**src/rtl/inject_queue.sv**
```systemverilog
// -----------------------------------------------------------------------------
// inject_queue
//
// Host-side injection buffer placed directly upstream of a node's inject port.
// The host pushes flits (plus a children count) through a valid/ready
// handshake into an 8-deep FIFO. One flit at a time is presented on the node
// inject bus and held until the node accepts it. An optional programmable
// idle gap (MIN_GAP) is forced after every accepted flit so the router
// ingress never sees back-to-back traffic when that is undesirable.
//
// Optional build feature (macro INJECT_STATS_EN):
//   When defined, two saturating 32-bit statistics outputs are added:
//   inj_count (flits consumed by the node) and stall_cycles (cycles spent
//   presenting a flit while node_ready=0).
//
// Ports:
//   clk            in   clock
//   rst            in   asynchronous active-low reset
//   host_flit      in   FLIT_WIDTH     flit from host (valid bit position ignored)
//   host_children  in   CHILDREN_WIDTH children count for this flit
//   host_valid     in   host offers a flit
//   host_ready     out  queue can accept (count != DEPTH)
//   node_ready     in   node accepts the presented flit this cycle
//   inject_out     out  FLIT_WIDTH+CHILDREN_WIDTH {children, valid, payload}
//   count          out  LG_DEPTH+1     FIFO occupancy, excludes presented flit
//   inj_count      out  32 (INJECT_STATS_EN only)
//   stall_cycles   out  32 (INJECT_STATS_EN only)
// -----------------------------------------------------------------------------
module inject_queue #(
    parameter int FLIT_WIDTH     = 82,
    parameter int CHILDREN_WIDTH = 3,
    parameter int LG_DEPTH       = 3,
    parameter int DEPTH          = 8,
    parameter int MIN_GAP        = 0
) (
    input  logic                                 clk,
    input  logic                                 rst,
    input  logic [FLIT_WIDTH-1:0]                host_flit,
    input  logic [CHILDREN_WIDTH-1:0]            host_children,
    input  logic                                 host_valid,
    output logic                                 host_ready,
    input  logic                                 node_ready,
    output logic [FLIT_WIDTH+CHILDREN_WIDTH-1:0] inject_out,
    output logic [LG_DEPTH:0]                    count
`ifdef INJECT_STATS_EN
    ,
    output logic [31:0]                          inj_count,
    output logic [31:0]                          stall_cycles
`endif
);

    localparam int PAYLOAD_W = FLIT_WIDTH - 1;
    localparam int ENTRY_W   = CHILDREN_WIDTH + PAYLOAD_W;
    localparam int OUT_W     = FLIT_WIDTH + CHILDREN_WIDTH;

    localparam logic [LG_DEPTH:0] DEPTH_C  = (LG_DEPTH+1)'(DEPTH);
    // Gap counter preload; counts down to 0, so MIN_GAP idle cycles total.
    localparam int                GAP_LOAD_I = (MIN_GAP > 0) ? (MIN_GAP - 1) : 0;
    localparam logic [3:0]        GAP_LOAD   = 4'(GAP_LOAD_I);

    typedef enum logic [1:0] {
        IDLE = 2'd0,
        SEND = 2'd1,
        GAP  = 2'd2
    } state_t;

    // -------------------------------------------------------------------------
    // FIFO storage and pointers
    // -------------------------------------------------------------------------
    logic [ENTRY_W-1:0]  mem [DEPTH];
    logic [LG_DEPTH-1:0] wptr_reg;
    logic [LG_DEPTH-1:0] rptr_reg;
    logic [LG_DEPTH:0]   count_reg;

    state_t              state_reg;
    state_t              state_next;
    logic [3:0]          gap_reg;
    logic [3:0]          gap_next;
    logic [OUT_W-1:0]    out_reg;

    logic                push;
    logic                load;      // pop head into the output register
    logic                clear;     // drop the presented flit after consumption
    logic                consume;   // node takes the presented flit
    logic                stall;     // flit presented but node not ready
    logic                nonempty;
    logic [ENTRY_W-1:0]  head;

    assign nonempty   = (count_reg != '0);
    // Full blocks pushes even when a pop happens on the same edge (no bypass).
    assign host_ready = (count_reg != DEPTH_C);
    assign push       = host_valid && host_ready;
    assign count      = count_reg;
    assign inject_out = out_reg;

    // The output register acts as the read register of the storage array,
    // so the head entry is read combinationally and captured on the pop edge.
    assign head = mem[rptr_reg];

    // Storage write; contents need no reset because occupancy gates every read.
    always_ff @(posedge clk) begin
        if (push) begin
            mem[wptr_reg] <= {host_children, host_flit[PAYLOAD_W-1:0]};
        end
    end

    always_ff @(posedge clk or negedge rst) begin
        if (!rst) begin
            wptr_reg  <= '0;
            rptr_reg  <= '0;
            count_reg <= '0;
        end else begin
            // Pointers are LG_DEPTH wide and DEPTH is a power of two, so they
            // wrap from DEPTH-1 to 0 naturally.
            if (push) begin
                wptr_reg <= wptr_reg + LG_DEPTH'(1);
            end
            if (load) begin
                rptr_reg <= rptr_reg + LG_DEPTH'(1);
            end
            case ({push, load})
                2'b10:   count_reg <= count_reg + (LG_DEPTH+1)'(1);
                2'b01:   count_reg <= count_reg - (LG_DEPTH+1)'(1);
                default: count_reg <= count_reg;
            endcase
        end
    end

    // -------------------------------------------------------------------------
    // Inject FSM: state register (also holds gap counter and output register)
    // -------------------------------------------------------------------------
    always_ff @(posedge clk or negedge rst) begin
        if (!rst) begin
            state_reg <= IDLE;
            gap_reg   <= '0;
            out_reg   <= '0;
        end else begin
            state_reg <= state_next;
            gap_reg   <= gap_next;
            if (load) begin
                // Valid bit is always generated here; host bit is discarded.
                out_reg <= {head[ENTRY_W-1 -: CHILDREN_WIDTH], 1'b1,
                            head[PAYLOAD_W-1:0]};
            end else if (clear) begin
                out_reg <= '0;
            end
        end
    end

    // Next-state logic
    always_comb begin
        state_next = state_reg;
        gap_next   = gap_reg;
        case (state_reg)
            IDLE: begin
                if (nonempty) begin
                    state_next = SEND;
                end
            end
            SEND: begin
                if (node_ready) begin
                    if (MIN_GAP == 0) begin
                        // Back-to-back: stay in SEND if another flit is queued.
                        if (!nonempty) begin
                            state_next = IDLE;
                        end
                    end else begin
                        state_next = GAP;
                        gap_next   = GAP_LOAD;
                    end
                end
            end
            GAP: begin
                if (gap_reg == 4'd0) begin
                    state_next = nonempty ? SEND : IDLE;
                end else begin
                    gap_next = gap_reg - 4'd1;
                end
            end
            default: begin
                state_next = IDLE;
                gap_next   = '0;
            end
        endcase
    end

    // Output/control decode
    always_comb begin
        load    = 1'b0;
        clear   = 1'b0;
        consume = 1'b0;
        stall   = 1'b0;
        case (state_reg)
            IDLE: begin
                load = nonempty;
            end
            SEND: begin
                if (node_ready) begin
                    consume = 1'b1;
                    if ((MIN_GAP == 0) && nonempty) begin
                        load = 1'b1;
                    end else begin
                        clear = 1'b1;
                    end
                end else begin
                    stall = 1'b1;
                end
            end
            GAP: begin
                load = (gap_reg == 4'd0) && nonempty;
            end
            default: begin
                load = 1'b0;
            end
        endcase
    end

`ifdef INJECT_STATS_EN
    // -------------------------------------------------------------------------
    // Saturating statistics counters
    // -------------------------------------------------------------------------
    logic [31:0] inj_count_reg;
    logic [31:0] stall_cycles_reg;

    always_ff @(posedge clk or negedge rst) begin
        if (!rst) begin
            inj_count_reg    <= '0;
            stall_cycles_reg <= '0;
        end else begin
            if (consume && (inj_count_reg != '1)) begin
                inj_count_reg <= inj_count_reg + 32'd1;
            end
            if (stall && (stall_cycles_reg != '1)) begin
                stall_cycles_reg <= stall_cycles_reg + 32'd1;
            end
        end
    end

    assign inj_count    = inj_count_reg;
    assign stall_cycles = stall_cycles_reg;
`else
    // Without statistics the consume strobe has no further use.
    logic unused_consume;
    assign unused_consume = consume;
`endif

endmodule

```
**config.mk**
```make
export PLATFORM = asap7
export DESIGN_NAME = inject_queue
export DESIGN_NICKNAME = d
export VERILOG_FILES = /design/src/rtl/inject_queue.sv
export SDC_FILE = /design/constraint.sdc
export NUM_CORES = 1
export LEC_CHECK = 0
export ABC_CLOCK_PERIOD_IN_PS = 440
export CAP_MARGIN = 0
export CORE_UTILIZATION = 50
export CORNER = BC
export CTS_CLUSTER_SIZE = 28
export DETAILED_ROUTE_END_ITERATION = 7
export DONT_BUFFER_PORTS = 1
export PLACE_DENSITY_LB_ADDON = 0.08
export SETUP_SLACK_MARGIN = 50.0
export SYNTH_ARGS = -nofsm -noshare
export SYNTH_HDL_FRONTEND = slang
export SYNTH_SLANG_ARGS = --single-unit
```
**constraint.sdc**
```tcl
# times in ps, capacitances in fF
create_clock -name clk -period 440 [get_ports clk]
set_clock_uncertainty 10 [all_clocks]
set_input_delay 66 -clock clk [delete_from_list [all_inputs] [get_ports clk]]
set_output_delay 66 -clock clk [all_outputs]
set_load 1 [all_outputs]
```
**Yosys cells after proc, flatten, opt, wreduce, memory -nomap -nowiden**

Memory sizes are Yosys's and may differ from the RTL's.
Index checks and enable logic that the tools add are counted.

- Memories kept: 1
- Latch bits: 0
- Word-level logic and storage cells: 52
- Memory bits (writable): 672
- Register bits: 101
- Bits of input ports: 89
- Bits in read-only memories: 0
- Output and inout port bits: 90

Memories:

| memory | depth | width | rd ports | clocked after memory_dff | write ports | line | text |
|---|---|---|---|---|---|---|---|
| mem | 8 | 84 | 1 | 0 | 1 | 70 | `logic [ENTRY_W-1:0] mem [DEPTH];` |

- Reduce and logical (&&, ||, !) cells: 10
- Add/subtract/negate cells: 5
- $lt $le $gt $ge: 0
- Divide/modulo/power cells: 0
- Equal/unequal tests: 10
- Shift operators: 0
- Bitwise gates (word level): 1
- $mul: 0
- Multiplexer cells: 19

Operators with widths:

| operator | number |
|---|---|
| 85-bit 2-to-1 mux | 2 |
| 4-bit one-hot mux with 2 select lines | 2 |
| 2-bit != test, second input constant | 5 |
| 1-bit 2-to-1 mux | 8 |
| 2-bit 2-to-1 mux | 4 |
| 4-bit by 1-bit subtractor with 4-bit output, second input constant | 2 |
| 3-bit by 1-bit adder with 3-bit output, second input constant | 2 |
| 2-bit one-hot mux with 3 select lines | 1 |
| 4-bit by 1-bit adder with 4-bit output, second input constant | 1 |
| 2-bit by 1-bit equality test with 1-bit output, second input constant | 2 |
| 2-bit equality test, second input constant | 2 |
| 4-bit zero test | 1 |
| 4-bit 2-to-1 mux | 1 |
| 4-bit != test, second input constant | 1 |
| 4-bit AND reduction | 1 |
| 2-bit nonzero test | 2 |
| 4-bit nonzero test | 1 |
| 1-bit one-hot mux with 3 select lines | 1 |
| 1-bit logical AND | 2 |
| 2-bit zero test | 1 |
| 2-bit AND reduction | 1 |
| 2-bit OR reduction | 1 |
| 1-bit NOT | 1 |

**Logic depth before layout (Yosys ltp)**

Gate-level depths: netlist of run 1.

- Word-level depth: 6
- Gate-level depth with buffers: 9
- Gate-level depth less buffers: 4

**Least setup slack after synthesis of run 1**

OpenSTA, ideal clock, no wires.

- Path type: reg2reg
- From: reg count_reg[1], in the netlist count[1]
- To: mem mem[0][43] in the netlist's numbering
- Clock period less this slack: 215.9 ps
- Arrival time: 190.9 ps
- Stages on the path, launching flop included: 9
- Data required time: 415.0 ps
- Buffers on the path: 4
- Setup time: 15.0 ps
- Setup slack: 224.1 ps
- Cell sequence: DFFASRHQNx1 NAND3x2 OA211x2 BUFx6f BUFx12f BUFx12f BUFx6f AND3x1 AO21x2

- Word-level cells in the longest chain between the ends: 4

Ends and longest elaborated chain:

| element | line | text |
|---|---|---|
| start, declared | 73 | `logic [LG_DEPTH:0] count_reg;` |
| start signal, assigned | 122 | `2'b10: count_reg <= count_reg + (LG_DEPTH+1)'(1);` |
| start signal, assigned | 123 | `2'b01: count_reg <= count_reg - (LG_DEPTH+1)'(1);` |
| start signal, assigned | 124 | `default: count_reg <= count_reg;` |
| 4-bit != test | 91 | `assign host_ready = (count_reg != DEPTH_C);` |
| 1-bit logical AND | 92 | `assign push = host_valid && host_ready;` |
| 1-bit 2-to-1 mux | 102 | `if (push) begin` |
| 1-bit 2-to-1 mux (implied by the code) | 103 | `mem[wptr_reg] <= {host_children, host_flit[PAYLOAD_W-1:0]};` |
| end, declared | 70 |  |

Every way passes these cells.

**Final worst setup path of run 1**

- From: reg count_reg[0], in the netlist count[0]
- To: mem mem[7][8] in the netlist's numbering

The elaborated chain is that of the path after synthesis.

==> results of run 1 <==
how the worst max path moves through the flow:
stage,depth (start not counted),end,slack (ps)
5_1_grt,5,mem[7][7]$_DFFE_PP_,91
4_1_cts,5,mem[7][12]$_DFFE_PP_,109
3_3_place_gp,5,mem[7][9]$_DFFE_PP_,110
2_1_floorplan,8,mem[0][43]$_DFFE_PP_,224
6_report,5,mem[7][8]$_DFFE_PP_,101
3_5_place_dp,5,mem[7][6]$_DFFE_PP_,110
routing by layer:
layer | up-vias | global-route usage [%] | share of wire (%)
M6 | 0 | 0 | 0.023
M5 | 4 | 1.68 | 1.6
M2 | 20196 | 31.7 | 41
M3 | 1991 | 25.6 | 48
M4 | 182 | 2.60 | 9.6
M7 | - | 0 | 0
M1 | 13741 | - | -
synth_stat cells:
cell type / count
NOR2x1: 5
INVx2: 2
AO32x1: 84
AO21x1: 802
AND4x1: 1
XNOR2x2: 9
DFFASRHQNx1: 96
AND3x1: 673
BUFx4f: 8
OA21x2: 4
TIEHIx1: 1
BUFx3: 111
OR4x1: 2
OR3x1: 88
AOI22x1: 84
BUFx6f: 13
DFFHQNx1: 672
NAND2x1: 170
AO21x2: 40
OR5x1: 2
OA211x2: 171
BUFx2: 308
BUFx12f: 2
AND2x2: 175
INVx1: 767
NAND3x2: 1
NAND2x2: 8
OAI21x1: 1
OR2x2: 1
worst register-to-register path: stages (launching register included):
cell and delay (ps):
DFFASRHQNx1 66, NAND3x2 16, OA211x2 54, NAND2x2 99
BUFx6f 41, AO21x1 39
cells by family after synthesis:
family,Yosys count
buffers and inverters,1211
AOI/OAI and AO/OA,1186
and+or+nand+nor,1126
DFF,768
xor gates and xnor gates,9
other,1
per-stage QoR:
stage | instances | setup slack [ps] | total power (W) | util (%) | cell area (sq um)
after floorplan | 4396 | 224 | 0.0113 | - | 523
after global placement | 4308 | 110 | 0.0118 | 48.7 | 503
after detailed placement | 4308 | 110 | 0.0118 | 48.7 | 503
after CTS | 4499 | 109 | 0.0139 | 51.2 | 530
after global routing | 4499 | 90.7 | 0.0144 | 51.2 | 530
final | 4499 | 101 | 0.0140 | 51.2 | 530
final cells by class:
class | count | area [sq um]
repair buffers | 169 | 14.9
clock inverters | 4 | 0.365
clock buffers | 74 | 17.7
multi-input cells | 2321 | 218
flip-flops and latches | 768 | 232
well taps | 298 | 8.69
inverters | 769 | 33.7
fillers | 5617 | 504
tie cells | 96 | 4.20
power by group:
part           switching, W  internal, W  leakage, nW
registers          0.000619      0.00485          117
clock network      0.000956      0.00111         17.4
logic               0.00338      0.00304          175
==> impl_results.md, run 1 <==
- Outcome: finished clean
- Seq/Total Area, Yosys: 44.8%
- I/O Buffers: 0
- Cell family with most CP delay: simple AND/OR/NAND/NOR gates
- Critical path class: register to register
- Largest net degree at the start of global routing: 113
- WL M4: 1.24 mm
- Post-route M2 wirelength: 5.27 mm
- Largest stage delay, worst path: 83 ps
- CP Max Fanout: 38
- Synth cell types: 29
- Detailed Routing Iterations Pass 1: 4
- CTS Hold Bufs: 113
- Final Max Tran Viols: 0
- DRT iter0 DRCs: 832
- Total negative setup slack: 0 ps
- Hold wc startpoint: host_flit[29]
- Synth warn: 1
- Post-CTS Setup Repair Bufs: 0
- Core footprint: 0.00103 sq mm
- WHS Endpoint: mem[2][29]$_DFFE_PP_
- Compound-Gate Fraction of Synth Area: 22.5%
- Count of final hold-check violations: 0
- Row cnt: 119
- Vias per cell: 8.03
- RD Place Congestion: 0.532
- Clock Tree Buf Depth: 3
- Routed wl M3: 6.11 mm
- DP HPWL: 6.33 mm
- FF-to-FF Start: count[0]$_DFFE_PN0P_
- Die Wd: 34.2 um
- Drt drc: 0
- Largest area contributor in the synthesized netlist: DFFHQNx1
- CP required: 494 ps
- Total gr overflow: 0
- Cell Pwr Density: 26,300 mW/mm^2
- First-pass GRT wire length: 18.7 mm
- WP buf/inv: 1
- CTS buffer count: 42
- Crit. End Element: register
- Most frequent cells in the layout: AO21x1, INVx1, AND3x1
- Die ar.: 0.00117 sq mm
- Area share of xor/xnor cells in the synthesized design: 0.278%
- Clock Root Buffer: BUFx8
- Slew headroom: 0.147%
- Vias: 36,114
- RSZ-0062 raised after global routing: false
- Num ports: 179
- Clk sinks: 768
- Initial Util: 50.2%
- Fmax: 2950 MHz
- Max reg flops: 672
- Max cap viols: 0
- Count of state elements after synthesis: 768
- Worst skew pair latency: 78 ps
- Gr usage total: 12.6%
- Worst hold path type: primary input to register
- Synth top area cells: DFFHQNx1, AO21x1, AND3x1
- Max stage delay cell, worst path: NAND2x2
- Post-synthesis simple-gate area fraction: 19.1%
- Critical Path Start Type: register
- Routed wire length: 12.8 mm
- Worst Hold Margin: 5.21 ps
- Drt wl/cell: 2.85 um
- Adder-Cell Fraction of Synth Area: 0%
- Tcrit/Tclk final: 77.2%
- Detail Route Antenna Nets: 0
- Worst R2R Path Depth: 5
- R2r endpoint: mem[7][8]$_DFFE_PP_
- Final setup violation count: 0
- Critical path cell sequence: NAND3x2, OA211x2, NAND2x2, BUFx6f, AO21x1
- Largest family of logic cells by synthesized area: compound AO/OA/AOI/OAI gates
- Die extent in y: 34.2 um
- Vias in the first global route: 31,366
- Post-Syn Instances: 4,301
- Nets: 4,256
- Worst-Margin Slew: 320 ps
- Worst hold path depth: 3
- R2R setup slack: 101 ps
- CTS tree: done
- Yosys top cell area share: 37.8%
- Cell Area, Synth: 519 sq um
- Worst Path Arrival: 393 ps
- Pleak: 309 nW
- Fin crit period: 339 ps
- Area Growth Syn to Fin: 2.06%
- Worst setup path start: count[0]$_DFFE_PN0P_
- Most common cell after layout, fill and taps aside: AO21x1
- Syn Area/Cell: 0.121 sq um
- CTS H-tree depth: 2
- Clk pin slew, worst setup/hold paths: 21 ps
- Layout cell share with drive strength beyond 1: 15.8%
- Diode count: 0
- IR drop worst, VDD: 13.0 mV
(Power assumes the default switching activity.)
==> run 2: changes to the inputs <==
--- a/config.mk
+++ b/config.mk
@@ -5,7 +5,8 @@
 export SDC_FILE = /design/constraint.sdc
 export NUM_CORES = 1
 export LEC_CHECK = 0
-export ABC_CLOCK_PERIOD_IN_PS = 440
+export ABC_AREA = 1
+export ABC_CLOCK_PERIOD_IN_PS = 320
 export CAP_MARGIN = 0
 export CORE_UTILIZATION = 50
 export CORNER = BC
==> constraint.sdc (replaced) <==
# times in ps, capacitances in fF
create_clock -name clk -period 320 [get_ports clk]
set_clock_uncertainty 10 [all_clocks]
set_input_delay 48 -clock clk [delete_from_list [all_inputs] [get_ports clk]]
set_output_delay 48 -clock clk [all_outputs]
set_load 1 [all_outputs]
==> run 2 against run 1 <==
Net effect:
- global-route usage is 0.80 points lower
- first-iteration DRC count shrank 34%
- worst hold slack better by 1.0 ps
- largest cell class is now multi-input combinational cells
==> impl_results.md, run 2 <==
- First-pass GRT wire length: 18.0 mm (was 18.7 mm)
- Hold wc startpoint: host_flit[78] (was host_flit[29])
- Total negative setup slack: 0 ps (unchanged)
- Nets: 4,568 (was 4,256)
- IR drop worst, VDD: 14.4 mV (was 13.0 mV)
- Routed wire length: 12.0 mm (was 12.8 mm)
- I/O Buffers: 0 (unchanged)
- Fmax: 3650 MHz (was 2950 MHz)
- Worst-Margin Slew: 256 ps (was 320 ps)
- CP Max Fanout: 73 (was 38)
- WL M4: 966 um (was 1.24 mm)
- Outcome: finished clean (unchanged)
- Synth top area cells: DFFHQNx1, OAI21x1, NAND2x1 (was DFFHQNx1, AO21x1, AND3x1)
- Critical Path Start Type: register (unchanged)
- Synth cell types: 23 (was 29)
- Layout cell share with drive strength beyond 1: 21.0% (was 15.8%)
- DP HPWL: 6.97 mm (was 6.33 mm)
- Diode count: 0 (unchanged)
- Worst Path Arrival: 322 ps (was 393 ps)
- Max stage delay cell, worst path: DFFASRHQNx1 (was NAND2x2)
- Top-count cell post-synth: OAI21x1 (was AO21x1)
- FF-to-FF Start: count[0]$_DFFE_PN0P_ (unchanged)
- DRT iter0 DRCs: 548 (was 832)
- Vias in the first global route: 31,824 (was 31,366)
- Count of final hold-check violations: 0 (unchanged)
- Die ar.: 0.00121 sq mm (was 0.00117 sq mm)
- Post-route M2 wirelength: 5.00 mm (was 5.27 mm)
- Slew headroom: 20.0% (was 0.147%)
- Largest area contributor in the synthesized netlist: DFFHQNx1 (unchanged)
- Total gr overflow: 0 (unchanged)
- CTS buffer count: 42 (unchanged)
- RD Place Congestion: 0.541 (was 0.532)
- Most used cell, CP: OAI21x1
- Critical path class: register to register (unchanged)
- Synth warn: 1 (unchanged)
- Post-route cell area: 587 sq um (was 530 sq um)
- Max reg flops: 672 (unchanged)
- Clock Root Buffer: BUFx8 (unchanged)
- Yosys top cell area share: 36.5% (was 37.8%)
- Tcrit/Tclk final: 85.5% (was 77.2%)
- Area after DPL: 541 sq um (was 503 sq um)
- Final setup violation count: 0 (unchanged)
- Row cnt: 121 (was 119)
- Post-synth ARST share: 12.5% (unchanged)
- Pleak: 324 nW (was 309 nW)
- Final Max Tran Viols: 0 (unchanged)
- Most frequent cells in the layout: OAI21x1, DFFHQNx1, NAND2x1 (was AO21x1, INVx1, AND3x1)
- Seq/Total Area, Yosys: 43.3% (was 44.8%)
- Commonest cells post-synth: OAI21x1, DFFHQNx1, NAND2x1 (was AO21x1, INVx1, AND3x1)
- CP required: 369 ps (was 494 ps)
- RSZ-0062 raised after global routing: true (was false)
- Initial Util: 50.2% (about the same)
- Routed wl M3: 5.80 mm (was 6.11 mm)
- CTS H-tree depth: 2 (unchanged)
- Gr usage total: 11.8% (was 12.6%)
- Most common cell after layout, fill and taps aside: OAI21x1 (was AO21x1)
- Clock Tree Buf Depth: 3 (unchanged)
- Detail Route Antenna Nets: 0 (unchanged)
- Die extent in y: 34.8 um (was 34.2 um)
- Drt drc: 0 (unchanged)
- Max cap viols: 0 (unchanged)
- Detailed Routing Iterations Pass 1: 5 (was 4)
- Largest net degree at the start of global routing: 97 (was 113)
- Vias: 35,903 (was 36,114)
- Vias per cell: 7.45 (was 8.03)
- Top_reg_cell synth: DFFHQNx1 (unchanged)
- Num ports: 179 (unchanged)
- Drt wl/cell: 2.48 um (was 2.85 um)
- Worst skew pair latency: 78 ps (about the same)
- Clk pin slew, worst setup/hold paths: 16 ps (was 21 ps)
- Fin crit period: 274 ps (was 339 ps)
- Cell Area, Synth: 536 sq um (was 519 sq um)
- Worst hold path type: primary input to register (unchanged)
- Crit. End Element: register (unchanged)
- CTS tree: done (unchanged)
- Largest stage delay, worst path: 54 ps (was 83 ps)
- Count of state elements after synthesis: 768 (unchanged)
- Die Wd: 34.8 um (was 34.2 um)
- Critical path cell sequence: NAND2x2, OAI21x1, NOR2x2, BUFx10, AO21x1, OAI21x1 (was NAND3x2, OA211x2, NAND2x2, BUFx6f, AO21x1)
- Core footprint: 0.00107 sq mm (was 0.00103 sq mm)
- Area Growth Syn to Fin: 9.44% (was 2.06%)
- Cell Pwr Density: 35,400 mW/mm^2 (was 26,300 mW/mm^2)
- Post-Syn Instances: 4,178 (was 4,301)
- Clk sinks: 768 (unchanged)
- Worst setup path start: count[0]$_DFFE_PN0P_ (unchanged)
- Syn Area/Cell: 0.128 sq um (was 0.121 sq um)
run 2: cell count changes in the layout (fill, tap and decap cells not counted), moves of 54 or more:
cell     change
NAND2x1    +471
BUFx2      +206
AOI22x1     -84
AND3x1     -673
OR3x1       -88
AO32x1      -84
AND2x2     -133
NOR2x1     +147
AO21x1     -363
BUFx3       +54
OAI21x1    +870
OA211x2    -171
OA21x2     +330
INVx1      -200
run 2: timing repair:
| action | 4_1_cts | 5_1_grt |
|---|---|---|
| pin swaps | 21 | 13 |
| setup buffers | 5 | 18 |
| hold buffers | 318 | 1 |
| endpoints found under the hold margin | 773 | 1 |
| endpoints found under the setup margin | 265 | 277 |
| cloned | 0 | 1 |
run 2: cell families after synthesis:
| kind of cell | share of synthesized area (%) |
|---|---|
| XOR/XNOR | 0.209 |
| buffers and inverters | 9.00 |
| flip-flops | 43.3 |
| AO/OA/AOI/OAI | 33.2 |
| AND/OR/NAND/NOR | 14.2 |
| other | 0.00816 |
run 2: area by class of cell:
type	instances	area, sq um
fill	5785	482
clock inverter	1	0.0729
tie	96	4.20
tap	303	8.84
inverter	571	25.1
sequential	768	232
multi-input combinational	2537	257
clock buffer	77	18.0
timing repair buffer	463	41.8
run 2: final timing paths:
kind	to	slack, ps	cells past startpoint
min reg2reg	mem[6][3]$_DFFE_PP_	33	2
max in group asynchronous	inject_out[4]$_DFFE_PN0P_	203	5
min in group asynchronous	inject_out[57]$_DFFE_PN0P_	22	4
min	mem[1][78]$_DFFE_PP_	6	5
max	mem[3][37]$_DFFE_PP_	46	6
max reg2reg	mem[3][37]$_DFFE_PP_	46	6
run 2: worst max-delay path: cells and delay by family, from the launching register on:
family / cells / cell delay, ps
flops: 1 / 54
buf+inv: 1 / 25
simple gates: 2 / 33
compound gates: 3 / 75
run 2: through the flow:
stage	std cells	hold WS, ps	util (%)	setup WS [ps]	power, W
after global routing	4816	0.787	54.9	42.1	0.0215
after floorplan	4273	21.1	-	76.1	0.0166
after global placement	4395	29.2	50.6	48.0	0.0177
final	4816	6.22	54.9	46.3	0.0208
after detailed placement	4395	29.0	50.6	46.3	0.0178
after CTS	4796	0.104	54.5	53.3	0.0208
run 2: where the power goes:
group	internal, W	switching (W)	total (W)	leakage, nW
Sequential	0.00680	0.000721	0.00752	116
Combinational	0.00442	0.00602	0.0104	191
Clock	0.00154	0.00129	0.00283	17.4
Total	0.0128	0.00804	0.0208	324
run 2: metal layers:
layer / track usage (%) / vias to the layer above / share of wire, %
M7: 0 / - / 0
M6: 0 / 0 / 0
M5: 1.34 / 0 / 1.6
M4: 2.42 / 165 / 8.1
M3: 24.4 / 1481 / 48
M2: 29.5 / 20357 / 42
M1: - / 13900 / -
